<file path="src/rtl/cpu_ctrl_fsm_pkg.sv">
// Shared definitions for the instruction-sequencing controller: state codes,
// opcode/sub-op constants, writeback and register-select codes, and the
// per-state output decode.
package cpu_ctrl_fsm_pkg;

  typedef logic [2:0] opcode_t;
  typedef logic [1:0] op_t;
  typedef logic [1:0] vsel_t;
  typedef logic [2:0] nsel_t;

  // Seventeen states have distinct Moore outputs, so the code needs 5 bits.
  typedef logic [4:0] state_t;

  localparam state_t S_WAIT    = 5'd0;
  localparam state_t S_DECODE  = 5'd1;
  localparam state_t S_WR_IMM  = 5'd2;
  localparam state_t S_GET_A   = 5'd3;
  localparam state_t S_GET_B   = 5'd4;
  localparam state_t S_ALU     = 5'd5;
  localparam state_t S_ALU_A   = 5'd6;   // A operand forced to 0; also serves as ST_C
  localparam state_t S_WR_REG  = 5'd7;
  localparam state_t S_CMP     = 5'd8;
  localparam state_t S_ADDR    = 5'd9;
  localparam state_t S_LD_ADDR = 5'd10;
  localparam state_t S_MEM_RD  = 5'd11;
  localparam state_t S_WR_MEM  = 5'd12;
  localparam state_t S_GET_D   = 5'd13;
  localparam state_t S_MEM_WR  = 5'd14;
  localparam state_t S_HALT    = 5'd15;
  localparam state_t S_ERR     = 5'd16;

  localparam opcode_t OPC_LDR  = 3'b011;
  localparam opcode_t OPC_STR  = 3'b100;
  localparam opcode_t OPC_ALU  = 3'b101;
  localparam opcode_t OPC_MOV  = 3'b110;
  localparam opcode_t OPC_HALT = 3'b111;

  localparam op_t OP_MOV_REG = 2'b00;
  localparam op_t OP_MOV_IMM = 2'b10;
  localparam op_t OP_CMP     = 2'b01;
  localparam op_t OP_MVN     = 2'b11;
  localparam op_t OP_MEM     = 2'b00;

  localparam vsel_t VSEL_C   = 2'b00;
  localparam vsel_t VSEL_IMM = 2'b01;
  localparam vsel_t VSEL_MEM = 2'b10;

  localparam nsel_t NSEL_NONE = 3'b000;
  localparam nsel_t NSEL_RN   = 3'b001;
  localparam nsel_t NSEL_RD   = 3'b010;
  localparam nsel_t NSEL_RM   = 3'b100;

  typedef struct packed {
    logic  w;
    logic  loada;
    logic  loadb;
    logic  loadc;
    logic  loads;
    logic  asel;
    logic  bsel;
    vsel_t vsel;
    nsel_t nsel;
    logic  write;
    logic  load_addr;
    logic  mem_req;
    logic  mem_we;
    logic  err;
    logic  halted;
  } ctrl_out_t;

  // Moore output decode; unlisted codes drive all-zero controls.
  function automatic ctrl_out_t state_outputs(input state_t st);
    ctrl_out_t o;
    o      = '0;
    o.vsel = VSEL_C;
    o.nsel = NSEL_NONE;
    case (st)
      S_WAIT:    o.w = 1'b1;
      S_WR_IMM:  begin o.vsel = VSEL_IMM; o.nsel = NSEL_RN; o.write = 1'b1; end
      S_GET_A:   begin o.nsel = NSEL_RN; o.loada = 1'b1; end
      S_GET_B:   begin o.nsel = NSEL_RM; o.loadb = 1'b1; end
      S_ALU:     o.loadc = 1'b1;
      S_ALU_A:   begin o.asel = 1'b1; o.loadc = 1'b1; end
      S_WR_REG:  begin o.vsel = VSEL_C; o.nsel = NSEL_RD; o.write = 1'b1; end
      S_CMP:     o.loads = 1'b1;
      S_ADDR:    begin o.bsel = 1'b1; o.loadc = 1'b1; end
      S_LD_ADDR: o.load_addr = 1'b1;
      S_MEM_RD:  o.mem_req = 1'b1;
      S_WR_MEM:  begin o.vsel = VSEL_MEM; o.nsel = NSEL_RD; o.write = 1'b1; end
      S_GET_D:   begin o.nsel = NSEL_RD; o.loadb = 1'b1; end
      S_MEM_WR:  begin o.mem_req = 1'b1; o.mem_we = 1'b1; end
      S_HALT:    o.halted = 1'b1;
      S_ERR:     o.err = 1'b1;
      default:   o = '0;
    endcase
    return o;
  endfunction

endpackage

</file>
<file path="src/rtl/cpu_ctrl_fsm_if.sv">
// Decode-side inputs and datapath/memory control outputs of the controller.
interface cpu_ctrl_fsm_if;
  import cpu_ctrl_fsm_pkg::*;

  logic    s;
  opcode_t opcode;
  op_t     op;
  logic    mem_ack;

  logic    w;
  logic    loada;
  logic    loadb;
  logic    loadc;
  logic    loads;
  logic    asel;
  logic    bsel;
  vsel_t   vsel;
  nsel_t   nsel;
  logic    write;
  logic    load_addr;
  logic    mem_req;
  logic    mem_we;
  logic    err;
  logic    halted;

  modport master (
    input  s, opcode, op, mem_ack,
    output w, loada, loadb, loadc, loads, asel, bsel, vsel, nsel,
           write, load_addr, mem_req, mem_we, err, halted
  );

  modport slave (
    output s, opcode, op, mem_ack,
    input  w, loada, loadb, loadc, loads, asel, bsel, vsel, nsel,
           write, load_addr, mem_req, mem_we, err, halted
  );
endinterface

</file>
<file path="src/rtl/cpu_ctrl_fsm_mem_timeout_ctr.sv">
// Counts memory-wait cycles without acknowledge; flags the cycle on which
// the LIMIT-th unacknowledged cycle occurs.
module mem_timeout_ctr #(
  parameter int unsigned LIMIT = 15
) (
  input  logic clk,
  input  logic rst_n,
  input  logic clr_i,
  input  logic en_i,
  output logic expired_o
);
  logic [7:0] cnt_q, cnt_d;

  // Clear has priority; otherwise count each enabled cycle.
  always_comb begin
    cnt_d = cnt_q;
    if (clr_i) begin
      cnt_d = '0;
    end else if (en_i) begin
      cnt_d = cnt_q + 8'd1;
    end
  end

  // Counter register.
  always_ff @(posedge clk or negedge rst_n) begin
    if (!rst_n) begin
      cnt_q <= '0;
    end else begin
      cnt_q <= cnt_d;
    end
  end

  assign expired_o = en_i && (cnt_q == 8'(LIMIT - 1));
endmodule

</file>
<file path="src/rtl/cpu_ctrl_fsm.sv">
// Moore controller sequencing one instruction per start pulse, with a
// req/ack memory handshake, timeout, halt and illegal-opcode reporting.
module cpu_ctrl_fsm
  import cpu_ctrl_fsm_pkg::*;
#(
  parameter bit          MEM_EN  = 1'b1,
  parameter int unsigned MEM_TO  = 15,
  parameter bit          HALT_EN = 1'b1
) (
  input  logic           clk,
  input  logic           reset_n,
  cpu_ctrl_fsm_if.master bus
);
  state_t    state_q, state_d;
  logic [4:0] instr_q, instr_d;
  opcode_t   opc_q;
  op_t       op_q;
  logic      in_mem;
  logic      tmo_expired;
  ctrl_out_t out_s;

  assign opc_q  = instr_q[4:2];
  assign op_q   = instr_q[1:0];
  assign in_mem = (state_q == S_MEM_RD) || (state_q == S_MEM_WR);

  mem_timeout_ctr #(.LIMIT(MEM_TO)) u_tmo (
    .clk       (clk),
    .rst_n     (reset_n),
    .clr_i     (!in_mem || bus.mem_ack),
    .en_i      (in_mem && !bus.mem_ack),
    .expired_o (tmo_expired)
  );

  // State and captured instruction registers.
  always_ff @(posedge clk or negedge reset_n) begin
    if (!reset_n) begin
      state_q <= S_WAIT;
      instr_q <= '0;
    end else begin
      state_q <= state_d;
      instr_q <= instr_d;
    end
  end

  // Next-state logic. The instruction is captured in DECODE so later
  // branch points (shared GET_A/GET_B/ALU_A states) can tell paths apart.
  always_comb begin
    state_d = S_WAIT;
    instr_d = instr_q;
    case (state_q)
      S_WAIT:   state_d = bus.s ? S_DECODE : S_WAIT;
      S_DECODE: begin
        instr_d = {bus.opcode, bus.op};
        case (bus.opcode)
          OPC_MOV:
            if (bus.op == OP_MOV_IMM)      state_d = S_WR_IMM;
            else if (bus.op == OP_MOV_REG) state_d = S_GET_B;
            else                           state_d = S_ERR;
          OPC_ALU:
            state_d = (bus.op == OP_MVN) ? S_GET_B : S_GET_A;
          OPC_LDR, OPC_STR:
            state_d = (MEM_EN && bus.op == OP_MEM) ? S_GET_A : S_ERR;
          OPC_HALT:
            state_d = HALT_EN ? S_HALT : S_ERR;
          default:
            state_d = S_ERR;
        endcase
      end
      S_GET_A:
        state_d = (opc_q == OPC_LDR || opc_q == OPC_STR) ? S_ADDR : S_GET_B;
      S_GET_B:
        if (opc_q == OPC_ALU && op_q == OP_CMP)      state_d = S_CMP;
        else if (opc_q == OPC_ALU && op_q != OP_MVN) state_d = S_ALU;
        else                                         state_d = S_ALU_A;
      S_ALU:     state_d = S_WR_REG;
      S_ALU_A:   state_d = (opc_q == OPC_STR) ? S_MEM_WR : S_WR_REG;
      S_ADDR:    state_d = S_LD_ADDR;
      S_LD_ADDR: state_d = (opc_q == OPC_STR) ? S_GET_D : S_MEM_RD;
      S_GET_D:   state_d = S_ALU_A;
      S_MEM_RD:
        if (bus.mem_ack)      state_d = S_WR_MEM;
        else if (tmo_expired) state_d = S_ERR;
        else                  state_d = S_MEM_RD;
      S_MEM_WR:
        if (bus.mem_ack)      state_d = S_WAIT;
        else if (tmo_expired) state_d = S_ERR;
        else                  state_d = S_MEM_WR;
      S_HALT:    state_d = S_HALT;
      default:   state_d = S_WAIT;
    endcase
  end

  // Output decode from the current state only.
  always_comb begin
    out_s = state_outputs(state_q);
  end

  assign bus.w         = out_s.w;
  assign bus.loada     = out_s.loada;
  assign bus.loadb     = out_s.loadb;
  assign bus.loadc     = out_s.loadc;
  assign bus.loads     = out_s.loads;
  assign bus.asel      = out_s.asel;
  assign bus.bsel      = out_s.bsel;
  assign bus.vsel      = out_s.vsel;
  assign bus.nsel      = out_s.nsel;
  assign bus.write     = out_s.write;
  assign bus.load_addr = out_s.load_addr;
  assign bus.mem_req   = out_s.mem_req;
  assign bus.mem_we    = out_s.mem_we;
  assign bus.err       = out_s.err;
  assign bus.halted    = out_s.halted;
endmodule

</file>
<file path="src/flat_wrapper.sv">
// flat-port wrapper written by rule: the top's interface ports become plain ports
module cpu_ctrl_fsm_flat import cpu_ctrl_fsm_pkg::*;
#(
  parameter bit          MEM_EN  = 1'b1,
  parameter int unsigned MEM_TO  = 15,
  parameter bit          HALT_EN = 1'b1
)
  (clk, reset_n, bus_s, bus_opcode, bus_op, bus_mem_ack, bus_w, bus_loada, bus_loadb, bus_loadc, bus_loads, bus_asel, bus_bsel, bus_vsel, bus_nsel, bus_write, bus_load_addr, bus_mem_req, bus_mem_we, bus_err, bus_halted);
  cpu_ctrl_fsm_if bus_i ();
  input  logic clk;
  input  logic reset_n;
  input wire logic [$bits(bus_i.s)-1:0] bus_s;
  input wire logic [$bits(bus_i.opcode)-1:0] bus_opcode;
  input wire logic [$bits(bus_i.op)-1:0] bus_op;
  input wire logic [$bits(bus_i.mem_ack)-1:0] bus_mem_ack;
  output wire logic [$bits(bus_i.w)-1:0] bus_w;
  output wire logic [$bits(bus_i.loada)-1:0] bus_loada;
  output wire logic [$bits(bus_i.loadb)-1:0] bus_loadb;
  output wire logic [$bits(bus_i.loadc)-1:0] bus_loadc;
  output wire logic [$bits(bus_i.loads)-1:0] bus_loads;
  output wire logic [$bits(bus_i.asel)-1:0] bus_asel;
  output wire logic [$bits(bus_i.bsel)-1:0] bus_bsel;
  output wire logic [$bits(bus_i.vsel)-1:0] bus_vsel;
  output wire logic [$bits(bus_i.nsel)-1:0] bus_nsel;
  output wire logic [$bits(bus_i.write)-1:0] bus_write;
  output wire logic [$bits(bus_i.load_addr)-1:0] bus_load_addr;
  output wire logic [$bits(bus_i.mem_req)-1:0] bus_mem_req;
  output wire logic [$bits(bus_i.mem_we)-1:0] bus_mem_we;
  output wire logic [$bits(bus_i.err)-1:0] bus_err;
  output wire logic [$bits(bus_i.halted)-1:0] bus_halted;
  assign bus_i.s = bus_s;
  assign bus_i.opcode = bus_opcode;
  assign bus_i.op = bus_op;
  assign bus_i.mem_ack = bus_mem_ack;
  assign bus_w = bus_i.w;
  assign bus_loada = bus_i.loada;
  assign bus_loadb = bus_i.loadb;
  assign bus_loadc = bus_i.loadc;
  assign bus_loads = bus_i.loads;
  assign bus_asel = bus_i.asel;
  assign bus_bsel = bus_i.bsel;
  assign bus_vsel = bus_i.vsel;
  assign bus_nsel = bus_i.nsel;
  assign bus_write = bus_i.write;
  assign bus_load_addr = bus_i.load_addr;
  assign bus_mem_req = bus_i.mem_req;
  assign bus_mem_we = bus_i.mem_we;
  assign bus_err = bus_i.err;
  assign bus_halted = bus_i.halted;
  cpu_ctrl_fsm #(.MEM_EN(MEM_EN), .MEM_TO(MEM_TO), .HALT_EN(HALT_EN)) u_core (.clk(clk), .reset_n(reset_n), .bus(bus_i));
endmodule
</file>
<file path="config.mk">
export PLATFORM = asap7
export DESIGN_NAME = cpu_ctrl_fsm_flat
export DESIGN_NICKNAME = d
export VERILOG_FILES = /design/src/rtl/cpu_ctrl_fsm_pkg.sv /design/src/rtl/cpu_ctrl_fsm_if.sv /design/src/rtl/cpu_ctrl_fsm_mem_timeout_ctr.sv /design/src/rtl/cpu_ctrl_fsm.sv /design/src/flat_wrapper.sv
export SDC_FILE = /design/constraint.sdc
export NUM_CORES = 1
export LEC_CHECK = 0
export ABC_AREA = 1
export BUFFER_PORTS_ARGS = -buffer_cell BUFx4_ASAP7_75t_R
export CORE_MARGIN = 3
export CORE_UTILIZATION = 40
export CORNER = TC
export DETAILED_ROUTE_END_ITERATION = 16
export PLACE_DENSITY = 0.72
export SYNTH_ARGS = -nofsm -noshare
export SYNTH_HDL_FRONTEND = slang
export SYNTH_SLANG_ARGS = --single-unit
</file>
<file path="constraint.sdc">
# times in ps, capacitances in fF
create_clock -name clk -period 635 [get_ports clk]
set_clock_uncertainty 20 [all_clocks]
set_input_delay 190.5 -clock clk [delete_from_list [all_inputs] [get_ports clk]]
set_output_delay 190.5 -clock clk [all_outputs]
set_load 3 [all_outputs]
</file>
# After elaboration in Yosys (flattened, before gate mapping)
# Index checks and enable logic that the tools add are counted.
word_totals:
  inputBits: 9
  elab_cells: 85
  reg_bits: 18
op_classes:
  n_reduce_logical: 19
  eq_ne: 29
  n_addsub: 1
  muxes: 33
op_table:
  columns: ["op", "n"]
  rows:
  - ["$pmux 5 s12", 1]
  - ["$eq 5x4->1 const B", 8]
  - ["$mux 5", 8]
  - ["$eq 5x3->1 const B", 4]
  - ["$pmux 5 s4", 1]
  - ["$eq 3x3->1 const B", 6]
  - ["$mux 8", 2]
  - ["$mux 1", 14]
  - ["$eq 5x2->1 const B", 2]
  - ["$pmux 3 s3", 1]
  - ["$reduce_or 3->1", 3]
  - ["$add 8x1->8 const B", 1]
  - ["$eq 8x4->1 const B", 1]
  - ["$mux 4", 2]
  - ["$reduce_or 2->1", 4]
  - ["$eq 3x2->1 const B", 2]
  - ["$mux 3", 2]
  - ["$eq 5x1->1 const B", 1]
  - ["$eq 5x5->1 const B", 1]
  - ["$logic_not 5->1", 1]
  - ["$eq 2x2->1 const B", 2]
  - ["$logic_and 1x1->1", 4]
  - ["$pmux 2 s2", 1]
  - ["$logic_or 1x1->1", 3]
  - ["other kinds (6)", 7]

# Longest topological paths before layout
depth:
  ltp_word: 7
  ltp_mapped: 9

# Modules after synthesis
# From an unflattened synthesis, not the netlist that was laid out.
hier_totals:
  cells_unflattened: 206
  hier_area_um2: 26.361
modules_own_cells:
  columns: ["mod", "seq_area_each_um2", "cells_per_inst", "area_each_um2", "n_inst"]
  rows:
  - ["cpu_ctrl_fsm", 3.791, 156, 18.910, 1]
  - ["mem_timeout_ctr", 3.033, 50, 7.450, 1]

# Worst setup path before layout
# Ideal clock, no wire load.
synth_timing:
  path_type: "register -> output"
  startpoint: "register u_core.state_q[3]"
  endpoint: "output bus_nsel[1]"
  arrival_ps: 222.5
  required_ps: 424.5
  stages_incl_launch_ff: 6
  path_slack_ps: 202.0
  path_cell_list: "DFFASRHQNx1 > NOR2x2 > INVx1 > NOR2x1 > AO21x1 > AO21x1"
synth_via:
  elab_chain_len: 3
  word_cells_on_any_way: 9
  classes_between: "6 x eq/ne; 1 x mux; 2 x reduce/logical"
synth_lines:
  columns: ["item", "line", "source"]
  rows:
  - ["start, declared", "cpu_ctrl_fsm.sv:14", "state_t state_q, state_d;"]
  - ["start signal, assigned", "cpu_ctrl_fsm.sv:40", "state_q <= state_d;"]
  - ["$eq 5x3->1 (tied with other cells)", "cpu_ctrl_fsm_pkg.sv:77", "case (st)"]
  - ["$reduce_or 3->1 (no source line) / $reduce_or 2->1 (equally long branches)", null, null]
  - ["$pmux 3 s3 (*)", "cpu_ctrl_fsm_pkg.sv:77", null]
  - ["end, declared", "flat_wrapper.sv:24", "output wire logic [$bits(bus_i.nsel)-1:0] bus_nsel;"]
# Mark *: on every way between the ends. The rest lies on a longest branch, timed or not.

# Worst setup path after layout
layout_timing:
  startpoint: "register u_core.state_q[1]"
  endpoint: "output bus_loadc"
layout_via:
  elab_chain_len: 3
  word_cells_on_any_way: 5
  classes_between: "3 x eq/ne; 1 x mux; 1 x reduce/logical"
layout_lines:
  columns: ["item", "line", "source"]
  rows:
  - ["$eq 5x3->1 / $eq 5x4->1 (equally long branches)", "cpu_ctrl_fsm_pkg.sv:77", null]
  - ["$reduce_or 3->1 (no source line) (*)", null, null]
  - ["$mux 1 (*)", "cpu_ctrl_fsm_pkg.sv:77", null]
  - ["end, declared", "flat_wrapper.sv:19", "output wire logic [$bits(bus_i.loadc)-1:0] bus_loadc;"]
# Marked as above.

==> impl_metrics.yaml <==
worst_setup_path:
  cp_cell_sequence: "NAND2x2, NOR2x2, OAI21x1, NAND2x2, BUFx4"
  critPathBufInv: 1
  end_kind: "output pin"
  cp_max_fo: 6
  cp.required_ps: 425
  crit_path_start_kind: "flop"
  cpMostUsedCell: "NAND2x2"
  cp.arrival_ps: 315
  slowest_delay_ps: 118
  cpMaxStageDelayCell: "DFFASRHQNx1"
  crit_family: "flip-flops"
  crit_type: "flop to output pin"
timing:
  hold_viol: 0
  fin_crit_ps: 526
  worst_slack_ps: 109
  finalMaxSlewViolations: 0
  finalSetupTns_ps: 0
  worst_pin_slew_ps: 136
  setup_viol: 0
  relSlewSlack: 0.574
  fmax_mhz: 1900
  fin_crit_sh: 0.828
  rsz0062_at_grt: "false"
power_and_ir_drop:
  p_leak_nw: 25.5
  swShare: 0.311
  p_comb_frac: 0.137
  pwr-share-seq: 0.448
  p_clk_frac: 0.415
  internal_power_mw: 0.0344
  p_per_area_nw_per_um2: 1710
  p_total_mw: 0.0499
  peakVddDrop_uv: 637
  switchingPower_mw: 0.0156
synth:
  netlist_instances: 203
  seq_area_frac_synth: 0.275
  yosysWarnings: 1
  ys_types: 27
  synth_common_cells: "INVx1, NAND2x1, NOR2x1"
  async_flop_share: 1.00
  synth.avg_cell_area_um2: 0.122
  synth_top_area_cell: "DFFASRHQNx1"
  synth_top_area_share: 0.275
  ys_ff_latch: 18
  synth.area.top_cells: "DFFASRHQNx1, NAND2x1, NOR2x1"
  synth_top_flop_cell: "DFFASRHQNx1"
  netlist_area_um2: 24.8
routing:
  dr.pass1.iters: 2
  wl_um: 460
  drt_iter0_markers: 11
  drc: 0
  wl_per_cell_um: 1.53
  ant_nets: 0
  via_per_inst: 5.56
  vias: 1668
layout:
  seq_area_um2: 6.82
  fillers: 330
  num_antenna_cells: 0
  drive_above_1_share: 0.242
  multi_input_area_um2: 15.1
  syn2layout_area_growth_pct: 17.7
  final_nets: 254
job:
  cap_violations: 0
clocking:
  root_buffer: "BUFx2"
  post_cts_resized: 0
  cts.sinks: 18
  clock_path_buffers: 2
  htreeDepth: 1
  tritoncts: "done"
  cts_hold_buf: 0
  clk_pin_slew_ps: 32
  postCtsSetupBuffers: 0
  cts_buffers: 3
  clk_latency_ps: 45
place:
  gp_congestion: 0.555
  numPortBuffers: 26
  dpl_worst_slack_ps: 165
  post-dp-hpwl_um: 402
min_path:
  hold_path_class: "flop to flop"
global_route:
  track_usage: 0.0289
  grt_pass1_vias: 1514
  grt_max_degree: 19
  gr-total-overflow: 0
  grt_pass1_wl_um: 741
floorplan:
  die_w_um: 13.9
  dieArea_um2: 193
  start_util: 0.420
  die_height_um: 13.9
  pin_count: 27
  core_area_um2: 59.2
  rows: 28
status:
  status: "completed"
## flip-flops by register name (all words and copies together) (netlist names)
register and count:
u_core.instr_q 5, u_core.state_q 5, u_core.u_tmo.cnt_q 8
## worst paths after layout
check,start,end,slack [ps],depth (start not counted)
setup / recovery,u_core.state_q[1]$_DFF_PN0_,bus_loadc,109,5
hold / removal,u_core.u_tmo.cnt_q[7]$_DFF_PN0_,u_core.u_tmo.cnt_q[7]$_DFF_PN0_,52,2
setup reg to reg,u_core.state_q[1]$_DFF_PN0_,u_core.state_q[1]$_DFF_PN0_,278,8
hold reg to reg,u_core.u_tmo.cnt_q[7]$_DFF_PN0_,u_core.u_tmo.cnt_q[7]$_DFF_PN0_,52,2
max in group asynchronous,reset_n,u_core.instr_q[3]$_DFFE_PN0P_,454,1
min in group asynchronous,reset_n,u_core.u_tmo.cnt_q[3]$_DFF_PN0_,124,1
## final cells by class
class / count / share of cell area
inverter: 37 / 0.0628
tie: 18 / 0.0269
timing repair buffer: 26 / 0.0907
sequential: 18 / 0.233
multi-input combinational: 141 / 0.517
tap: 56 / 0.0558
clock buffer: 4 / 0.0135
## power groups by stage
stage	Combinational (mW)	Clock [mW]	Sequential, mW
2_1_floorplan	0.00451	0	0.0227
3_3_place_gp	0.00688	0	0.0231
3_5_place_dp	0.00689	0	0.0231
4_1_cts	0.00690	0.0208	0.0224
5_1_grt	0.00730	0.0217	0.0224
6_report	0.00686	0.0207	0.0224
## routing by layer
metal  wire length, um  track usage  vias up
M1                   -            -      694
M2                 188       0.0668      894
M3                 216       0.0563       69
M4                  43      0.00731       11
M5                  11      0.00929        0
M6                   0            0        0
M7                   0            0        -
## cell usage in the layout (no fill, tap or decap), types with 2 or more instances in the layout
cell / count
NAND2x1: 31
NOR3x1: 5
NAND2x2: 7
AO21x1: 15
BUFx4: 26
NOR2x2: 4
AOI21x1: 6
NOR2x1: 30
OA21x2: 4
TIEHIx1: 18
AND4x1: 2
AND2x2: 6
BUFx2: 3
INVx2: 4
AND3x1: 8
NAND3x1: 11
INVx1: 31
OAI21x1: 7
DFFASRHQNx1: 18
## per-stage QoR
stage           util  cells  hold slack, ps  area, um^2
2_1_floorplan      -    220            51.1        25.6
3_3_place_gp   0.487    296            53.6        28.9
3_5_place_dp   0.487    296            53.3        28.9
4_1_cts        0.494    300            52.1        29.2
5_1_grt        0.494    300            54.2        29.2
6_report       0.494    300            51.7        29.2
## kinds of logic (layout without fill, tap and decap cells)
logic type / count (synthesis) / count (layout) / synth area share
and+or+nand+nor: 107 / 107 / 0.467
DFF: 18 / 18 / 0.275
buffers and inverters: 43 / 67 / 0.115
other: 1 / 18 / 0.00176
AOI/OAI and AO/OA: 34 / 34 / 0.141
## worst reg2reg max path: cells and delay by family (launching register included)
kind	cells	stage delay, ps
AO/OA/AOI/OAI	1	33
buffers and inverters	1	18
flip-flops	1	118
AND/OR/NAND/NOR	6	169
No activity file was read; power rests on OpenSTA's default activity.
